<file path="src/rtl/traffic_light_ped.sv">
// Highway/farm-road intersection controller with pedestrian walk phase and night flash mode.
// Latency: inputs pass a 2-flop synchronizer; lights follow the state register by one cycle.
// No backpressure: the controller free-runs; requests are latched or sampled as levels.
module traffic_light_ped #(
  parameter int HWY_GREEN_MIN  = 8,
  parameter int YELLOW_TIME    = 3,
  parameter int ALL_RED_TIME   = 2,
  parameter int FARM_GREEN_MAX = 10,
  parameter int FLASH_HALF     = 4,
  parameter int CNT_W          = 8
) (
  input  logic       clk,
  input  logic       rst_n,
  input  logic       sensor,
  input  logic       ped_req,
  input  logic       flash_mode,
  output logic [2:0] light_highway,
  output logic [2:0] light_farm,
  output logic       walk
);

  typedef enum logic [2:0] {
    HWY_GREEN   = 3'd0,
    HWY_YELLOW  = 3'd1,
    RED_A       = 3'd2,
    FARM_GREEN  = 3'd3,
    FARM_YELLOW = 3'd4,
    RED_B       = 3'd5,
    FLASH       = 3'd6
  } state_t;

  // Light encodings {red,yellow,green}
  localparam logic [2:0] L_RED = 3'b100;
  localparam logic [2:0] L_YEL = 3'b010;
  localparam logic [2:0] L_GRN = 3'b001;
  localparam logic [2:0] L_OFF = 3'b000;

  // Last timer value of each timed state (a state of duration D ends at timer D-1)
  localparam logic [CNT_W-1:0] HG_LAST = CNT_W'(HWY_GREEN_MIN - 1);
  localparam logic [CNT_W-1:0] YL_LAST = CNT_W'(YELLOW_TIME - 1);
  localparam logic [CNT_W-1:0] AR_LAST = CNT_W'(ALL_RED_TIME - 1);
  localparam logic [CNT_W-1:0] FG_LAST = CNT_W'(FARM_GREEN_MAX - 1);
  localparam logic [CNT_W-1:0] FH_LAST = CNT_W'(FLASH_HALF - 1);

  logic [2:0]       sync1;
  logic [2:0]       sync2;
  logic             sensor_s;
  logic             ped_s;
  logic             flash_s;
  state_t           state;
  logic [CNT_W-1:0] timer;
  logic             ped_pend;
  logic             ped_walk;
  logic             flash_on;

  assign sensor_s = sync2[2];
  assign ped_s    = sync2[1];
  assign flash_s  = sync2[0];

  // Two-flop synchronizers for the asynchronous request inputs
  always_ff @(posedge clk or negedge rst_n) begin
    if (!rst_n) begin
      sync1 <= 3'b000;
      sync2 <= 3'b000;
    end else begin
      sync1 <= {sensor, ped_req, flash_mode};
      sync2 <= sync1;
    end
  end

  // Phase sequencer, pedestrian latch and registered light decode of the current state
  always_ff @(posedge clk or negedge rst_n) begin
    if (!rst_n) begin
      state         <= HWY_GREEN;
      timer         <= '0;
      ped_pend      <= 1'b0;
      ped_walk      <= 1'b0;
      flash_on      <= 1'b0;
      light_highway <= L_GRN;
      light_farm    <= L_RED;
      walk          <= 1'b0;
    end else begin
      // Request latch; the FARM_GREEN entry below overrides a coincident set
      if (ped_s) ped_pend <= 1'b1;

      case (state)
        HWY_GREEN: begin
          if (timer >= HG_LAST) begin
            if (sensor_s || ped_pend || flash_s) begin
              state <= HWY_YELLOW;
              timer <= '0;
            end else begin
              timer <= timer;  // saturate while holding green indefinitely
            end
          end else begin
            timer <= timer + 1'b1;
          end
        end
        HWY_YELLOW: begin
          if (timer == YL_LAST) begin
            state <= RED_A;
            timer <= '0;
          end else timer <= timer + 1'b1;
        end
        RED_A: begin
          if (timer == AR_LAST) begin
            timer <= '0;
            if (flash_s) begin
              state    <= FLASH;
              flash_on <= 1'b1;
            end else begin
              state    <= FARM_GREEN;
              ped_walk <= ped_pend;  // walk phase decided once, at entry
              ped_pend <= 1'b0;
            end
          end else timer <= timer + 1'b1;
        end
        FARM_GREEN: begin
          if (flash_s || (timer == FG_LAST) || (!sensor_s && !ped_walk)) begin
            state <= FARM_YELLOW;
            timer <= '0;
          end else timer <= timer + 1'b1;
        end
        FARM_YELLOW: begin
          if (timer == YL_LAST) begin
            state <= RED_B;
            timer <= '0;
          end else timer <= timer + 1'b1;
        end
        RED_B: begin
          if (timer == AR_LAST) begin
            timer <= '0;
            if (flash_s) begin
              state    <= FLASH;
              flash_on <= 1'b1;
            end else begin
              state <= HWY_GREEN;
            end
          end else timer <= timer + 1'b1;
        end
        FLASH: begin
          if (!flash_s) begin
            state <= RED_B;
            timer <= '0;
          end else if (timer == FH_LAST) begin
            timer    <= '0;
            flash_on <= ~flash_on;
          end else timer <= timer + 1'b1;
        end
        default: begin
          // Unused code: recover through an all-red clearance
          state <= RED_B;
          timer <= '0;
        end
      endcase

      // Lights decode the state held during this cycle, so they trail it by one clock
      walk <= 1'b0;
      case (state)
        HWY_GREEN:   begin light_highway <= L_GRN; light_farm <= L_RED; end
        HWY_YELLOW:  begin light_highway <= L_YEL; light_farm <= L_RED; end
        FARM_GREEN:  begin
          light_highway <= L_RED;
          light_farm    <= L_GRN;
          walk          <= ped_walk;
        end
        FARM_YELLOW: begin light_highway <= L_RED; light_farm <= L_YEL; end
        FLASH: begin
          light_highway <= flash_on ? L_YEL : L_OFF;
          light_farm    <= flash_on ? L_RED : L_OFF;
        end
        default:     begin light_highway <= L_RED; light_farm <= L_RED; end
      endcase
    end
  end

endmodule

</file>
<file path="config.mk">
export PLATFORM = asap7
export DESIGN_NAME = traffic_light_ped
export DESIGN_NICKNAME = d
export VERILOG_FILES = /design/src/rtl/traffic_light_ped.sv
export SDC_FILE = /design/constraint.sdc
export NUM_CORES = 1
export LEC_CHECK = 0
export CAP_MARGIN = 20
export CORE_ASPECT_RATIO = 1.25
export CORE_MARGIN = 1
export CORE_UTILIZATION = 45
export CORNER = WC
export DETAILED_ROUTE_END_ITERATION = 6
export DONT_BUFFER_PORTS = 1
export RECOVER_POWER = 50
export SLEW_MARGIN = 20
export SYNTH_ARGS = -nofsm -noshare
export SYNTH_HDL_FRONTEND = slang
export SYNTH_SLANG_ARGS = --single-unit
</file>
<file path="constraint.sdc">
# times in ps, capacitances in fF
create_clock -name clk -period 460 [get_ports clk]
set_clock_uncertainty 5 [all_clocks]
set_input_delay 92 -clock clk [delete_from_list [all_inputs] [get_ports clk]]
set_output_delay 92 -clock clk [all_outputs]
set_load 10 [all_outputs]
</file>
# [After elaboration in Yosys (flattened, before gate mapping)]
# Index checks and enable logic that the tools add are counted.
[classes] addsub=1 n_mul=0 div=0 order_cmp=1 n_eq_ne=23 shift=0 mux=33 bitwise_logic=2 n_reduce_logical=14
[ops] cell="$mux 8" n=7
[ops] cell="$pmux 8 s5" n=1
[ops] cell="$mux 3" n=11
[ops] cell="$pmux 3 s7" n=1
[ops] cell="$ne 2x2->1 const B" n=10
[ops] cell="$pmux 3 s3" n=2
[ops] cell="$eq 8x2->1 const B" n=2
[ops] cell="$eq 3x3->1 const B" n=3
[ops] cell="$mux 1" n=9
[ops] cell="$add 8x1->8 const B" n=1
[ops] cell="$eq 8x1->1 const B" n=1
[ops] cell="$eq 8x4->1 const B" n=1
[ops] cell="$ge 8x3->1 const B" n=1
[ops] cell="$reduce_and 8->1" n=1
[ops] cell="$eq 3x2->1 const B" n=2
[ops] cell="$reduce_and 5->1" n=1
[ops] cell="$logic_or 1x1->1" n=4
[ops] cell="$ne 2x1->1 const B" n=2
[ops] cell="$reduce_or 2->1" n=2
[ops] cell="$eq 3x1->1 const B" n=1
[ops] cell="$logic_not 3->1" n=1
[ops] cell="$ne 3x3->1 const B" n=1
[ops] cell="$reduce_and 3->1" n=1
[ops] cell="$logic_not 1->1" n=2
[ops] cell="other kinds (5)" n=6
[word_totals] register_bits=27 latchBits=0 mem_bits_rw=0 mem_bits_ro=0 output_inout_bits=7 memories=0

# [Longest topological paths before layout]
[logic_depth] ltp_word=5 mapped_depth=7 ltp_nobuf=5

# [Least setup slack after synthesis]
# OpenSTA, ideal clock, no wires.
[synth_timing] kind="flip-flop to flip-flop" from="register timer[5]" to="register timer[2]" arrival_ps=441.7 required_ps=444.4 setup_slack_ps=2.8 path_stages_with_launch=7 n_path_buf=1 period_less_slack_ps=457.2 path_cell_list="DFFASRHQNx1 -> AND5x2 -> AND4x2 -> AOI21x1 -> OR4x2 -> OA211x2 -> BUFx6f"
[synth_via] elab_chain_cells=5 elab_cells_between_ends=15 cone_classes="order compare: 1; eq/ne: 5; mux: 7; reduce/logical: 2"
[synth_rtl] item="start, declared" line="51" source="logic [CNT_W-1:0] timer;"
[synth_rtl] item="start signal, assigned" line="93" source="timer <= timer;"
[synth_rtl] item="start signal, assigned" line="96" source="timer <= timer + 1'b1;"
[synth_rtl] item="start signal, assigned" line="103" source="end else timer <= timer + 1'b1;"
[synth_rtl] item="branches (longest 5 deep; another with $ge 8x3->1)"
# Parallel ways; which one is timed is not known.
# A chain may end at the register's enable or synchronous reset.

# [Worst setup path in the final report]
[layout_timing] from="register timer[4]" to="register timer[2]"
# Same word-level chain as after synthesis.

==> run metrics <==
status=complete, no violations; Hold Slack=20.4 ps; yosys warns=1; clk sinks=27; placed cell count=235; H-tree levels=1; pwr/cell area=9750 nW/um^2; Fin. Hold Viols=0; worst-margin pin slew=180 ps; vias after detailed routing=1512; CTS Buffer Depth=2; Post-CTS Resized=0; FF+latch count, synth=27; setup TNS=0 ps; leading area contributor after synthesis=DFFASRHQNx1; grt ovf=0; first-pass GRT wire length=632 um; Fill cells=234; FFs w/ async S/R, synth=1.00; die height=9.77 um; num ports=12; sequential fraction of the synthesis area=0.471; Place WS=19.7 ps; DR WL/cell=1.51 um; Detailed Route WL=372 um; Worst VDD drop=0.00212 V; Worst Setup Slack, final=13.1 ps; final cell count without fillers=246; largest net degree at the start of global routing=28; Final ANT Viol Nets=0; Pins Over Slew Limit=0; CP Capture Type=flip-flop; synth top area cells=DFFASRHQNx1 (47%), INVx1 (4.0%), NAND2x1 (4.0%), AND3x1 (3.6%), AO21x1 (3.6%); Final setup viols=0; Mapped Area=21.7 um^2; drt initial violations=83; Synth top area share=0.471; CP Max Fanout=8; Starting Density=0.467; RSZ-0062 raised after global routing=false; CTS tree=done; die area=80.2 um^2; WS Path Type=reg2reg; # rows=28; Tot GR Track Use=0.0602; Num CTS Buffers=3; Post-DP HPWL=280 um; placed cell area=24.8 um^2; gp weighted congestion=0.502; period utilization=0.971; Fmax=2.24 GHz; Root Driver=BUFx2; worst min path class=in2reg; cells after synthesis=146; startpoint type of the worst setup path=flip-flop; port bufs=0; Worst-Skew Late Latency=78 ps; ANT cells=0; Die Width=8.21 um; final instance area=25.6 um^2; ys flop type=DFFASRHQNx1; share of layout cells above drive strength 1=0.279; worst rel slew slack=0.436; P_leak=0.236 uW; Arrival @ worst endpoint=528 ps; core box area=46.5 um^2; max-cap violation count=0; clock edge transition at the registers on the reported setup and hold paths=74 ps; mean area per synthesized cell=0.149 um^2; vias per inst=6.15; vias in the first global route=1441; Area Growth Syn to Fin=17.9%; NumNets Final=196; Initial DRT Pass Iterations=2; worst endpoint required time=541 ps; fin crit period=447 ps; Remaining DRCs=0; distinct cell type count after synthesis=34
-- layout make-up --
type / count / area [um^2] / share of cell area
Sequential cell: 27 / 10.2 / 0.400
Multi-Input combinational cell: 92 / 9.77 / 0.382
Tap cell: 56 / 1.63 / 0.0638
Timing Repair Buffer: 20 / 1.60 / 0.0626
Tie cell: 27 / 1.18 / 0.0461
Inverter: 20 / 0.875 / 0.0342
Clock buffer: 3 / 0.219 / 0.00854
Clock inverter: 1 / 0.0875 / 0.00342
-- cells in the final DEF (no fill, tap or decap), drive strengths merged --
master / n
AND2: 6
AND3: 10
AND4: 6
AND5: 4
AO21: 9
AO32: 2
AOI21: 4
AOI22: 1
AOI221: 1
BUF: 23
DFFASRHQN: 27
INV: 21
NAND2: 10
NOR2: 6
OA21: 4
OA211: 3
OA22: 1
OAI21: 4
OAI22: 1
OR2: 1
OR3: 9
OR4: 3
OR5: 4
TIEHI: 27
XOR2: 3
-- worst max-delay path, stage by stage (launching register included) --
cell	delay, ps
DFFASRHQNx1	121
AND5x2	83
AND4x2	67
AOI21x1	28
OR4x2	86
OA211x2	62
-- where the power goes --
group	switching, uW	leakage, uW	internal, uW	total (uW)
Sequential	12.0	0.0613	64.5	76.5
Combinational	82.7	0.170	66.9	150
Clock	17.1	0.00424	6.32	23.4
-- final timing paths --
path	slack, ps	endpoint	cells after the start	start
worst max-delay path	13	timer[2]	5	timer[4]
worst min-delay path	20	sync1[0]	2	flash_mode
worst max register to register	13	timer[2]	5	timer[4]
worst min register to register	61	sync2[2]	1	sync1[2]
max in group asynchronous	334	light_farm[2]	1	rst_n
min in group asynchronous	27	timer[0]	1	rst_n
-- cells in the mapped netlist, types with 2 or more instances --
master	n
DFFASRHQNx1	27
INVx1	20
NAND2x1	10
AND3x1	9
AO21x1	9
OR3x1	9
NOR2x1	6
AND2x2	5
AND4x2	4
AOI21x1	4
OA21x2	4
OAI21x1	4
AND5x1	3
BUFx6f	3
OA211x2	3
OR5x2	3
XOR2x2	3
AND4x1	2
AO32x1	2
OR4x2	2
-- registers in the layout, summed over array words and instances, names as in the netlist --
signal / flops
sync1: 3
ped_pend: 1
light_highway: 3
ped_walk: 1
light_farm: 3
flash_on: 1
state: 3
walk: 1
sync2: 3
timer: 8
-- kinds of logic (layout without fill, tap and decap cells) --
logic type,after synthesis,in the layout,synth area share
buffers and inverters,26,44,0.0772
xor gates and xnor gates,3,3,0.0221
other,1,27,0.00201
AOI/OAI and AO/OA,30,30,0.154
and+or+nand+nor,59,59,0.273
DFF,27,27,0.471
-- repair_timing --
action | 4_1_cts | 5_1_grt
setup buffers | 0 | 0
hold endpoints to repair | 30 | 0
hold buffers | 7 | 0
-- per-stage QoR --
| stage | util | total power (uW) |
|---|---|---|
| 2_1_floorplan | - | 214 |
| 3_3_place_gp | 0.533 | 224 |
| 3_5_place_dp | 0.533 | 224 |
| 4_1_cts | 0.550 | 249 |
| 5_1_grt | 0.550 | 258 |
| 6_report | 0.550 | 250 |
-- per-layer routing --
| metal | global-route usage | wire length [um] | up-vias |
|---|---|---|---|
| M1 | - | - | 574 |
| M2 | 0.125 | 129 | 831 |
| M3 | 0.135 | 209 | 98 |
| M4 | 0.0145 | 26 | 9 |
| M5 | 0.0173 | 8 | 0 |
| M6 | 0 | 0 | 0 |
| M7 | 0 | 0 | - |
Note: power is estimated with default switching activity, not from simulation.
